===== config.mk =====
export PLATFORM = asap7
export DESIGN_NAME = alu_bit_slice
export DESIGN_NICKNAME = d
export VERILOG_FILES = /design/src/rtl/alu_pkg.sv /design/src/rtl/full_adder_1b.sv /design/src/rtl/alu_bit_slice.sv
export SDC_FILE = /design/constraint.sdc
export NUM_CORES = 1
export LEC_CHECK = 0
export CORE_AREA = 1.5 1.5 5.6 5.8
export CORNER = TC
export DETAILED_ROUTE_END_ITERATION = 7
export DIE_AREA = 0 0 7.1 7.3
export DONT_BUFFER_PORTS = 1
export PLACE_DENSITY = 0.36
export RECOVER_POWER = 25
export SYNTH_ARGS = -nofsm -noshare
export SYNTH_HDL_FRONTEND = slang
export SYNTH_HIERARCHICAL = 1
export SYNTH_MINIMUM_KEEP_SIZE = 0
export SYNTH_SLANG_ARGS = --single-unit

===== constraint.sdc =====
# times in ps, capacitances in fF
create_clock -name clk -period 220 [get_ports clk]
set_input_delay 44 -clock clk [delete_from_list [all_inputs] [get_ports clk]]
set_output_delay 44 -clock clk [all_outputs]
set_load 5 [all_outputs]

===== src/rtl/alu_pkg.sv =====
// Shared opcode and function-select definitions for the ALU bit slice.
package alu_pkg;

    // Named operation codes: [3]=a_invert, [2]=b_invert, [1:0]=function select
    localparam logic [3:0] ALU_AND = 4'b0000;
    localparam logic [3:0] ALU_OR  = 4'b0001;
    localparam logic [3:0] ALU_ADD = 4'b0010;
    localparam logic [3:0] ALU_SUB = 4'b0110;
    localparam logic [3:0] ALU_SLT = 4'b0111;
    localparam logic [3:0] ALU_NOR = 4'b1100;

    // Function select carried in alu_op[1:0]
    typedef enum logic [1:0] {
        FN_AND  = 2'b00,
        FN_OR   = 2'b01,
        FN_SUM  = 2'b10,
        FN_LESS = 2'b11
    } fn_e;

endpackage


===== src/rtl/full_adder_1b.sv =====
// One-bit full adder used by the ALU bit slice.
module full_adder_1b (
    input  logic aa,
    input  logic bb,
    input  logic cin,
    output logic sum,
    output logic cout
);

    // Sum and majority carry of the conditioned operands
    always_comb begin
        sum  = aa ^ bb ^ cin;
        cout = (aa & bb) | (aa & cin) | (bb & cin);
    end

endmodule


===== src/rtl/alu_bit_slice.sv =====
// One-bit ALU slice with registered result, carry and (MSB only) overflow.
// carry_out_comb and set are left combinational so slices can ripple in one cycle.
module alu_bit_slice
    import alu_pkg::*;
#(
    parameter bit IS_MSB = 1'b0
) (
    input  logic       clk,
    input  logic       rst,
    input  logic       a,
    input  logic       b,
    input  logic       carry_in,
    input  logic       less,
    input  logic [3:0] alu_op,
    output logic       result,
    output logic       carry_out,
    output logic       carry_out_comb,
    output logic       set,
    output logic       overflow
);

    logic aa;
    logic bb;
    logic sum;
    logic cout;
    logic result_d;
    logic overflow_d;

    // Operand conditioning from the invert bits of the opcode
    always_comb begin
        aa = a ^ alu_op[3];
        bb = b ^ alu_op[2];
    end

    full_adder_1b u_full_adder (
        .aa   (aa),
        .bb   (bb),
        .cin  (carry_in),
        .sum  (sum),
        .cout (cout)
    );

    // Function select mux and overflow next-state; all 16 opcodes are defined
    always_comb begin
        result_d = 1'b0;
        unique case (fn_e'(alu_op[1:0]))
            FN_AND:  result_d = aa & bb;
            FN_OR:   result_d = aa | bb;
            FN_SUM:  result_d = sum;
            FN_LESS: result_d = less;
            default: result_d = 1'b0;
        endcase
        // Signed overflow is carry into the MSB differing from carry out of it
        overflow_d = IS_MSB ? (carry_in ^ cout) : 1'b0;
    end

    // Ripple outputs stay live regardless of reset or function select
    always_comb begin
        carry_out_comb = cout;
        set            = sum;
    end

    // Output registers with synchronous reset taking priority
    always_ff @(posedge clk) begin
        if (rst) begin
            result    <= 1'b0;
            carry_out <= 1'b0;
            overflow  <= 1'b0;
        end else begin
            result    <= result_d;
            carry_out <= cout;
            overflow  <= overflow_d;
        end
    end

endmodule


Yosys cells after proc, flatten, opt, wreduce, memory -nomap -nowiden
Cells that the tools add are included.
{"block": "word_totals", "ff_bits": 2, "latchBits": 0, "ramBits": 0, "mem_bits_ro": 0, "inputBits": 10, "out_inout_bits": 5, "wordCells": 17, "mem_count": 0}
{"block": "op_classes", "add_sub_neg": 0, "n_mul": 0, "n_div": 0, "order_cmp": 0, "n_eq_ne": 3, "n_shift": 0, "mux": 1, "bitwise_logic": 10, "reduce_logical": 1}
{"op": "equality test 2 bit (second input constant)", "count": 2}
{"op": "case mux 1 bit (4 select lines)", "count": 1}
{"op": "bitwise XOR 1 bit", "count": 4}
{"op": "AND 1 bit", "count": 3}
{"op": "OR 1 bit", "count": 3}
{"op": "equality test 2 x 1 -> 1 bit (second input constant)", "count": 1}
{"op": "zero test 2 bit", "count": 1}

Longest topological paths before layout
Gate-level depths: netlist (run 1).
{"block": "depth", "ltp_word": 4, "ltp_mapped": 5, "mapped_depth_nobuf": 5}

Modules after synthesis
The synthesis (run 1) kept the hierarchy.
{"mod": "alu_bit_slice", "instances": 1, "cells_per_inst": 16, "area_per_inst_um2": 1.895, "seq_area_each_um2": 0.583}
{"mod": "full_adder_1b", "instances": 1, "cells_per_inst": 3, "area_per_inst_um2": 0.350, "seq_area_each_um2": 0.000}

Worst setup path after synthesis (run 1)
OpenSTA, ideal clock, no wires.
{"block": "synth_timing", "path_kind": "input -> register", "start": "in alu_op[2]", "end": "reg result", "setup_time_ps": 20.1, "arrival_ps": 218.8, "t_required_ps": 199.9, "slack_ps": -18.9, "cell_stages": 5, "path_cell_list": "XOR2x2 > FAx1 > INVx3 > AO211x2 > OA211x2"}
{"block": "synth_between", "elab_chain_cells": 4, "word_cells_on_any_way": 6, "cone_classes": "mux (1); bitwise (5)"}
{"element": "start: declaration", "line_no": "alu_bit_slice.sv:14", "rtl": "input logic [3:0] alu_op,"}
{"element": "bitwise XOR 1 bit", "line_no": "alu_bit_slice.sv:32", "rtl": "bb = b ^ alu_op[2];"}
{"element": "bitwise XOR 1 bit (2 in a row)", "line_no": "full_adder_1b.sv:12", "rtl": "sum = aa ^ bb ^ cin;"}
{"element": "net set", "line_no": "alu_bit_slice.sv:18", "rtl": "output logic set,"}
{"element": "case mux 1 bit (4 select lines)", "line_no": "alu_bit_slice.sv:46", "rtl": "unique case (fn_e'(alu_op[1:0]))"}
{"element": "end signal: assignment", "line_no": "alu_bit_slice.sv:70", "rtl": "result <= result_d;"}
{"element": "end: declaration", "line_no": "alu_bit_slice.sv:15", "rtl": "output logic result,"}
The timed path passes the listed nets, and every way through them passes these cells.
A chain may end at the register's enable or synchronous reset.

Worst setup path after layout (run 1)
{"block": "layout_timing", "start": "in alu_op[3]", "end": "out set"}
{"block": "layout_between", "elab_chain_cells": 3}
{"element": "bitwise XOR 1 bit", "line_no": "alu_bit_slice.sv:31", "rtl": "aa = a ^ alu_op[3];"}
{"element": "bitwise XOR 1 bit (2 in a row)", "line_no": "full_adder_1b.sv:12"}
{"element": "end: declaration", "line_no": "alu_bit_slice.sv:18"}
No other way between the ends.

==> results of run 1 <==
## sequential cells by signal, summed over array words and instances (netlist names)
register,flops
result,1
carry_out,1
## logic make-up (layout without fill, tap and decap cells)
kind of cell    after synthesis  in the layout
xor+xnor                      2              2
flops                         2              2
other cells                   1              1
buf+inv                       8             15
simple gates                  2              2
fa+ha+maj                     2              2
compound gates                2              2
## placed cells by master (no fill, tap or decap), drive strengths merged
master / count
AND2: 2
BUF: 8
FA: 1
INV: 7
XOR2: 2
MAJ: 1
OA211: 1
DFFHQN: 2
TIELO: 1
AO211: 1
## per-stage QoR
stage	util (%)	setup TNS [ps]	cells	cell area, sq um	setup slack [ps]
final	22.9	0	56	3.76	2.46
after global routing	22.9	-3.29	56	3.76	-3.29
after CTS	22.9	-0.597	56	3.76	-0.597
after detailed placement	20.7	-7.93	52	3.40	-5.95
after global placement	20.7	-9.15	52	3.40	-6.45
after floorplan	-	-18.5	19	2.25	-18.5
## power by group through the flow
stage	clock, uW	sequential (uW)	combinational, uW
CTS	19.9	12.5	27.2
global placement	0	12.7	23.4
floorplan	0	12.7	17.2
detailed placement	0	12.7	23.5
global route	20.6	12.5	28.2
finish	19.3	12.5	26.9
## worst paths after layout
check	from	endpoint	slack (ps)	depth (start not counted)
worst min-delay path	rst	carry_out$_SDFF_PP0_	23	2
worst max-delay path	alu_op[3]	set	2	5
## metal layers
metal | vias up | track usage [%]
M1 | 64 | -
M2 | 62 | 2.17
M3 | 18 | 2.02
M4 | 8 | 2.35
M5 | 0 | 1.87
M6 | 0 | 0
M7 | - | 0
## area by class of cell
class,count,area [sq um]
multi-input cells,8,1.18
tie cells,1,0.0437
well taps,30,0.875
fillers,86,12.6
clock buffers,3,0.219
inverters,7,0.365
repair buffers,5,0.496
flip-flops and latches,2,0.583
## timing repair
item | 4_1_cts | 5_1_grt
pin swaps | 2 | 2
setup endpoints to repair | 1 | 1
setup buffers | 1 | 0
gates resized for setup | 2 | 0
==> key figures, run 1 <==
Yosys
  – YS warnings: 33
  – Area fraction in compound gates after synthesis: 15.6%
  – Main combinational cell family by area after synthesis: buffers and inverters
  – Most numerous cell in the Yosys netlist: INVx1
  – Synthesized area: 2.25 sq um
  – Yosys cell types: 11
  – Synth top area share: 26.0%
  – Xor/xnor cell area share of the yosys netlist: 14.3%
  – Post-synthesis simple-gate area fraction: 7.79%
  – Top post-synthesis cells by count: INVx1, AND2x2, DFFHQNx1, INVx3, XOR2x2
  – Synth area leader: DFFHQNx1
  – Sequential element share of the synthesized area: 26.0%
  – Number of synthesized register bits: 2
  – Post-synth ARST share: 0%
  – Avg Inst Size Synth: 0.118 sq um
  – Largest cells by area after synthesis: DFFHQNx1, XOR2x2, AO211x2
  – Cells after synthesis: 19
  – Synth Flop Type: DFFHQNx1
  – Post-synthesis adder-cell area fraction: 14.9%
  – Syn Nets: 30

Route
  – Vias per cell: 2.71
  – M2 WL: 16 um
  – Vias: 152
  – DRT antenna net count: 0
  – Per-cell routed wire length: 0.946 um
  – Drt initial violations: 3
  – M4 wire len: 14 um
  – Routed wire length: 53 um
  – Initial DRT Pass Iterations: 2
  – Top routing layer in use: M5
  – Wire length on M3: 14 um
  – Drt drc: 0

CTS
  – Hold_buf cts: 0
  – Clk pin slew, worst setup/hold paths: 7 ps
  – Clock Sinks: 2
  – TritonCTS Buffers: 3
  – H-tree Lvls: 1
  – Clock Tree Buf Depth: 2
  – CTS tree: built
  – Clk root buf: BUFx2

Pwr
  – Logic pwr share: 45.8%
  – Sw frac: 32.8%
  – Pwr Total: 58.7 uW
  – Pwr/cell area: 15,600 nW/um^2
  – Lkg Pwr: 0.00235 uW
  – Switching pwr: 19.2 uW
  – Seq pwr share: 21.4%
  – Max IR drop VDD: 3.04 mV
  – Clock power frac: 32.8%
  – Power Internal: 39.4 uW

Setup path
  – Largest delay share family, worst path: buffers and inverters
  – Critical-path cell list: XOR2x2, FAx1, BUFx3, INVx3, BUFx6f
  – CP required: 176 ps
  – Worst setup SP type: input pin
  – Worst-path fanout max: 2
  – CP arrival: 174 ps
  – Slowest cell on the critical path: FAx1
  – Crit path kind: input pin to output pin
  – Buf+Inv Stages, Crit Path: 3
  – Max incr delay on CP: 45 ps
  – Crit end category: output pin

STA
  – FMAX: 4.60 GHz
  – Slew @ Worst Pin: 50.4 ps
  – RSZ-0062 raised after global routing: true
  – Max-slew headroom: 84.3%
  – Final Slew Violations: 0
  – Final min period: 218 ps
  – Fin crit share: 98.9%
  – Final hold vios: 0
  – Final setup violation count: 0
  – WHS: 22.6 ps

Die
  – FP Rows: 15
  – Full die area: 51.8 sq um
  – DIE WIDTH: 7.10 um
  – Initial Util: 13.7%
  – DIE HEIGHT: 7.30 um
  – Placeable core area: 16.4 sq um
  – IO Pins: 15

Global route
  – Grt total ovfl: 0
  – GRT Util Overall: 1.61%
  – Vias in the first global route: 191
  – First-pass GRT wire length: 87 um
  – Pin count of the biggest net entering global routing: 4

Layout
  – Area delta synth->final: 67.6%
  – Nets: 39
  – Layout cell share with drive strength beyond 1: 65.4%
  – # diodes: 0

Flow run
  – Max Cap Viol: 0

Placed design
  – Port Buffer Count: 0
  – HPWL after DPL: 49.2 um
  – Final GP Congestion: 0.474

Run status
  – Result of the run: finished, final reports clean

Hold path
  – Hold Path Class: input pin to flop
Note: power is estimated with default switching activity, not from simulation.
==> run 2, diff against run 1 <==
==> constraint.sdc (replaced) <==
# times in ps, capacitances in fF
create_clock -name clk -period 220 [get_ports clk]
set_input_delay 44 -clock clk [delete_from_list [all_inputs] [get_ports clk]]
set_output_delay 44 -clock clk [all_outputs]
set_load 1 [all_outputs]
==> run 2 against run 1 <==
  * Utilization decreased by 0.53 points
  * Wire length decreased by 1.9%
  * Combinational power decreased by 29%
  * Sequential power about the same
  * Clock power about the same
  * Die area unchanged
  * Design area decreased by 2.3%
  * Non-clock buffer count decreased by 1
  * Worst hold slack unchanged
==> key figures, run 2 (synthesis gave the netlist of run 1 again) <==
Run status
  – Result of the run: finished, final reports clean (unchanged)

Pwr
  – Pwr Total: 51.0 uW (was 58.7 uW)
  – Pwr/cell area: 13,900 nW/um^2 (was 15,600 nW/um^2)
  – Lkg Pwr: 0.00225 uW (was 0.00235 uW)
  – Max IR drop VDD: 2.40 mV (was 3.04 mV)

Route
  – Routed wire length: 52 um (was 53 um)
  – Vias: 149 (was 152)
  – Initial DRT Pass Iterations: 2 (unchanged)
  – Drt initial violations: 3 (unchanged)
  – Per-cell routed wire length: 0.945 um (was 0.946 um)
  – DRT antenna net count: 0 (unchanged)
  – Drt drc: 0 (unchanged)
  – Vias per cell: 2.71 (about the same)

STA
  – RSZ-0062 raised after global routing: true (unchanged)
  – Setup WS post-layout: 5.37 ps (was 2.46 ps)
  – Final hold vios: 0 (unchanged)
  – Final Slew Violations: 0 (unchanged)
  – Slew @ Worst Pin: 50.4 ps (about the same)
  – Final min period: 215 ps (was 218 ps)
  – FMAX: 4.66 GHz (was 4.60 GHz)
  – TNS Setup: 0 ps (unchanged)
  – Fin crit share: 97.6% (was 98.9%)
  – Final setup violation count: 0 (unchanged)
  – Max-slew headroom: 84.3% (about the same)

Die
  – IO Pins: 15 (unchanged)
  – FP Rows: 15 (unchanged)
  – Placeable core area: 16.4 sq um (unchanged)
  – DIE HEIGHT: 7.30 um (unchanged)
  – DIE WIDTH: 7.10 um (unchanged)
  – Full die area: 51.8 sq um (unchanged)
  – Initial Util: 13.7% (unchanged)

CTS
  – Clk pin slew, worst setup/hold paths: 7 ps (about the same)
  – TritonCTS Buffers: 3 (unchanged)
  – CTS tree: built (unchanged)
  – Clock Tree Buf Depth: 2 (unchanged)
  – Clk root buf: BUFx2 (unchanged)
  – Hold_buf cts: 0 (unchanged)
  – Clock Sinks: 2 (unchanged)
  – H-tree Lvls: 1 (unchanged)
  – Post-CTS setup buffer count: 0 (was 1)
  – PostCTS Resize Cnt: 0 (was 2)

Layout
  – Commonest non-fill, non-tap cell in the layout: INVx1 (unchanged)
  – Area delta synth->final: 63.7% (was 67.6%)
  – Most frequent cells in the layout: INVx1, BUFx2, BUFx3 (was INVx1, BUFx3, BUFx2)
  – Core Util, Final: 22.4% (was 22.9%)
  – Biggest regs: carry_out (1), result (1) (unchanged)
  – # fillers: 86 (unchanged)
  – Multi-input logic area: 1.18 sq um (unchanged)
  – Register area: 0.583 sq um (unchanged)
  – Nets: 38 (was 39)
  – # diodes: 0 (unchanged)
  – Layout cell share with drive strength beyond 1: 64.0% (was 65.4%)

Global route
  – Vias in the first global route: 183 (was 191)
  – First-pass GRT wire length: 84 um (was 87 um)
  – Pin count of the biggest net entering global routing: 4 (unchanged)
  – Grt total ovfl: 0 (unchanged)
  – GRT Util Overall: 1.58% (was 1.61%)

Setup path
  – Crit end category: output pin (unchanged)
  – CP required: 176 ps (about the same)
  – Worst setup SP type: input pin (unchanged)
  – Worst-path fanout max: 2 (unchanged)
  – Crit path kind: input pin to output pin (unchanged)
  – CP arrival: 171 ps (was 174 ps)

Placed design
  – Pre-CTS setup slack: -5.95 ps (unchanged)
  – HPWL after DPL: 49.2 um (unchanged)
  – Port Buffer Count: 0 (unchanged)
  – Final GP Congestion: 0.474 (unchanged)

Hold path
  – Hold Path Class: input pin to flop (unchanged)

Flow run
  – Max Cap Viol: 0 (unchanged)
## run 2: cell count changes in the layout (fill, tap and decap cells not counted), sizes merged
cell,change
BUF,-1
## run 2: power breakdown
part | total [uW] | internal, uW | switching (uW)
clock | 19.3 | 13.6 | 5.70
combinational | 19.2 | 11.8 | 7.43
sequential | 12.5 | 12.3 | 0.268
## run 2: per-layer routing
metal | up-vias | wire length, um | GRT usage, % | share of wire, %
M6 | 0 | 0 | 0 | 0
M7 | - | 0 | 0 | 0
M4 | 8 | 13 | 2.51 | 25
M5 | 0 | 7 | 1.87 | 13
M3 | 18 | 13 | 1.83 | 25
M2 | 61 | 18 | 2.10 | 35
M1 | 62 | - | - | -
## run 2: worst max-delay path: stages
cell,delay [ps]
XOR2x2,34
FAx1,45
BUFx3,25
INVx3,7
BUFx6f,16
## run 2: worst paths after layout
| path | startpoint | end | depth (start not counted) |
|---|---|---|---|
| worst max-delay path | alu_op[3] | set | 5 |
| worst min-delay path | rst | carry_out$_SDFF_PP0_ | 2 |
## run 2: layout make-up
type	instances	share of cell area [%]
tap	30	23.8
clock buffer	3	5.95
timing repair buffer	4	11.1
sequential	2	15.9
inverter	7	9.92
multi-input combinational	8	32.1
tie	1	1.19
## run 2: per-stage QoR
step | cell area, sq um | cells | hold slack, ps
floorplan | 2.25 | 19 | 55.8
global placement | 3.40 | 52 | 57.3
detailed placement | 3.40 | 52 | 57.7
CTS | 3.62 | 55 | 22.3
global route | 3.67 | 55 | 21.8
finish | 3.67 | 55 | 22.6
==> run 3, diff against run 2 <==
ABC_AREA = 1   (was not set)
PLACE_DENSITY = 0.32   (was 0.36)
==> run 3 against run 2 <==
  * Count of clock-buffer cells in the layout is the same
  * Power grew 2.6%
  * Largest cell class unchanged
  * Cell count grew 3.6%
  * First-iteration DRC count shrank 100%
  * Setup slack lost 0.34 ps
  * Utilization grew 0.62 points
  * Design area grew 2.8%
==> key figures, run 3 <==
Yosys
  – Synth area leader: DFFHQNx1 (unchanged)
  – Synth top area share: 25.3% (was 26.0%)
  – Top post-synthesis cells by count: INVx1, OAI21x1 (was INVx1, AND2x2, DFFHQNx1, INVx3, XOR2x2)
  – Cells after synthesis: 20 (was 19)
  – Most numerous cell in the Yosys netlist: INVx1 (unchanged)
  – Synthesized area: 2.30 sq um (was 2.25 sq um)
  – Area fraction in compound gates after synthesis: 25.3% (was 15.6%)
  – Synth Flop Type: DFFHQNx1 (unchanged)
  – Number of synthesized register bits: 2 (unchanged)
  – Post-synthesis adder-cell area fraction: 8.86% (was 14.9%)
  – Post-synthesis simple-gate area fraction: 7.59% (was 7.79%)
  – YS warnings: 33 (unchanged)
  – Sequential element share of the synthesized area: 25.3% (was 26.0%)
  – Yosys cell types: 10 (was 11)
  – Xor/xnor cell area share of the yosys netlist: 13.9% (was 14.3%)
  – Largest cells by area after synthesis: DFFHQNx1, OAI21x1, XOR2x2 (was DFFHQNx1, XOR2x2, AO211x2)
  – Main combinational cell family by area after synthesis: compound AO/OA/AOI/OAI gates (was buffers and inverters)
  – Post-synth ARST share: 0% (unchanged)
  – Syn Nets: 31 (was 30)
  – Avg Inst Size Synth: 0.115 sq um (was 0.118 sq um)

CTS
  – Clock Tree Buf Depth: 2 (unchanged)
  – Clock Sinks: 2 (unchanged)
  – Clk pin slew, worst setup/hold paths: 7 ps (about the same)
  – H-tree Lvls: 1 (unchanged)
  – PostCTS Resize Cnt: 0 (unchanged)
  – CTS tree: built (unchanged)
  – TritonCTS Buffers: 3 (unchanged)
  – Hold_buf cts: 0 (unchanged)
  – Clk root buf: BUFx2 (unchanged)

Pwr
  – Lkg Pwr: 0.00228 uW (was 0.00225 uW)
  – Max IR drop VDD: 2.08 mV (was 2.40 mV)
  – Pwr/cell area: 13,900 nW/um^2 (about the same)

Placed design
  – Final GP Congestion: 0.505 (was 0.474)
  – Port Buffer Count: 0 (unchanged)
  – HPWL after DPL: 53.9 um (was 49.2 um)

Setup path
  – Max incr delay on CP: 44 ps (was 45 ps)
  – CP dominant cell by count: BUFx3
  – Worst setup SP type: input pin (unchanged)
  – Worst setup endpoint: set (unchanged)
  – Crit path kind: input pin to output pin (unchanged)
  – Slowest cell on the critical path: FAx1 (unchanged)
  – Crit end category: output pin (unchanged)
  – Critical-path cell list: XOR2x2, FAx1, BUFx3, INVx3, BUFx3 (was XOR2x2, FAx1, BUFx3, INVx3, BUFx6f)
  – CP required: 176 ps (about the same)
  – CP arrival: 171 ps (about the same)
  – Crit path from: alu_op[3] (unchanged)
  – Worst-path fanout max: 2 (unchanged)

STA
  – Max-slew headroom: 84.3% (about the same)
  – Fin crit share: 97.7% (was 97.6%)
  – Final Slew Violations: 0 (unchanged)
  – RSZ-0062 raised after global routing: false (was true)
  – Final min period: 215 ps (about the same)
  – WHS: 15.8 ps (was 22.6 ps)
  – Final hold vios: 0 (unchanged)
  – Final setup violation count: 0 (unchanged)
  – Slew @ Worst Pin: 50.2 ps (was 50.4 ps)
  – TNS Setup: 0 ps (unchanged)
  – FMAX: 4.65 GHz (was 4.66 GHz)

Layout
  – # diodes: 0 (unchanged)
  – Most frequent cells in the layout: BUFx3, INVx1, OAI21x1, BUFx2 (was INVx1, BUFx2, BUFx3)
  – Core Util, Final: 23.0% (was 22.4%)
  – Commonest non-fill, non-tap cell in the layout: BUFx3 (was INVx1)
  – Nets: 40 (was 38)
  – Biggest regs: carry_out (1), result (1) (unchanged)
  – # fillers: 96 (was 86)
  – Layout cell share with drive strength beyond 1: 55.6% (was 64.0%)
  – Area delta synth->final: 63.9% (was 63.7%)

Hold path
  – Hold Path Class: input pin to flop (unchanged)

Die
  – Placeable core area: 16.4 sq um (unchanged)
  – DIE HEIGHT: 7.30 um (unchanged)
  – FP Rows: 15 (unchanged)
  – Full die area: 51.8 sq um (unchanged)
  – Initial Util: 14.0% (was 13.7%)
  – DIE WIDTH: 7.10 um (unchanged)
  – IO Pins: 15 (unchanged)

Route
  – Drt initial violations: 0 (was 3)
  – Per-cell routed wire length: 1.00 um (was 0.945 um)
  – Drt drc: 0 (unchanged)
  – Vias per cell: 2.93 (was 2.71)
  – Initial DRT Pass Iterations: 1 (was 2)
  – M2 WL: 15 um (was 18 um)
  – Wire length on M3: 17 um (was 13 um)
  – M4 wire len: 15 um (was 13 um)
  – Vias: 167 (was 149)
  – Routed wire length: 57 um (was 52 um)
  – DRT antenna net count: 0 (unchanged)

Flow run
  – Max Cap Viol: 0 (unchanged)

Global route
  – Grt total ovfl: 0 (unchanged)
  – First-pass GRT wire length: 92 um (was 84 um)
  – Vias in the first global route: 197 (was 183)
  – GRT Util Overall: 1.56% (was 1.58%)
  – Pin count of the biggest net entering global routing: 5 (was 4)

Run status
  – Result of the run: finished, final reports clean (unchanged)
-- run 3: cell count changes after synthesis, sizes merged --
cell | previous run | this run
OA211 | 1 | 0
AOI21 | 0 | 2
MAJ | 1 | 0
INV | 7 | 6
AO211 | 1 | 0
OAI21 | 0 | 3
-- run 3: worst min-delay path by stage --
stage                    from           endpoint  cells after the start
floorplan           alu_op[1]  result$_SDFF_PP0_                      2
global placement    alu_op[1]  result$_SDFF_PP0_                      2
global route        alu_op[1]  result$_SDFF_PP0_                      2
detailed placement  alu_op[1]  result$_SDFF_PP0_                      2
CTS                 alu_op[1]  result$_SDFF_PP0_                      2
finish              alu_op[1]  result$_SDFF_PP0_                      2
-- run 3: what timing repair did --
item / in CTS / in global routing
endpoints found under the setup margin: 1 / 1
pin swaps: 2 / 1
setup buffers: 2 / 0
-- run 3: final cells by class --
class	instances	area, sq um	share of cell area [%]
clock buffers	3	0.219	5.79
inverters	6	0.335	8.88
multi-input cells	10	1.28	34.0
flip-flops and latches	2	0.583	15.4
well taps	30	0.875	23.2
tie cells	1	0.0437	1.16
repair buffers	5	0.437	11.6
-- run 3: critical path: cells and delay by family --
kind	cells	cell delay [ps]
buf+inv	3	48
fa+ha+maj	1	44
xor+xnor	1	34
-- run 3: report_power, final --
part / switching [uW] / internal (uW) / total [uW]
Combinational: 9.25 / 11.6 / 20.8
Sequential: 0.275 / 12.3 / 12.6
Clock: 5.39 / 13.6 / 19.0
Total: 14.9 / 37.5 / 52.4
-- run 3: metrics by stage --
| stage | cell area (sq um) | total power, uW | instances | setup slack (ps) |
|---|---|---|---|---|
| after global routing | 3.78 | 54.5 | 57 | 0.535 |
| final | 3.78 | 52.4 | 57 | 5.04 |
| after global placement | 3.38 | 31.0 | 52 | -3.39 |
| after floorplan | 2.32 | 25.4 | 20 | -1.53 |
| after detailed placement | 3.38 | 31.1 | 52 | -3.99 |
| after CTS | 3.78 | 53.4 | 57 | 1.08 |
-- run 3: metal layers --
metal	vias to the layer above	track usage (%)	part of all wire (%)
M3	19	2.14	30
M6	0	0	0
M1	68	-	-
M4	7	2.11	26
M5	0	1.78	14
M2	73	2.03	26
M7	-	0	0
-- run 3: kinds of logic (layout without fill, tap and decap cells) --
logic type / count (synthesis) / in the layout
buf+inv: 7 / 14
compound gates: 5 / 5
xor+xnor: 2 / 2
flops: 2 / 2
simple gates: 2 / 2
fa+ha+maj: 1 / 1
other cells: 1 / 1
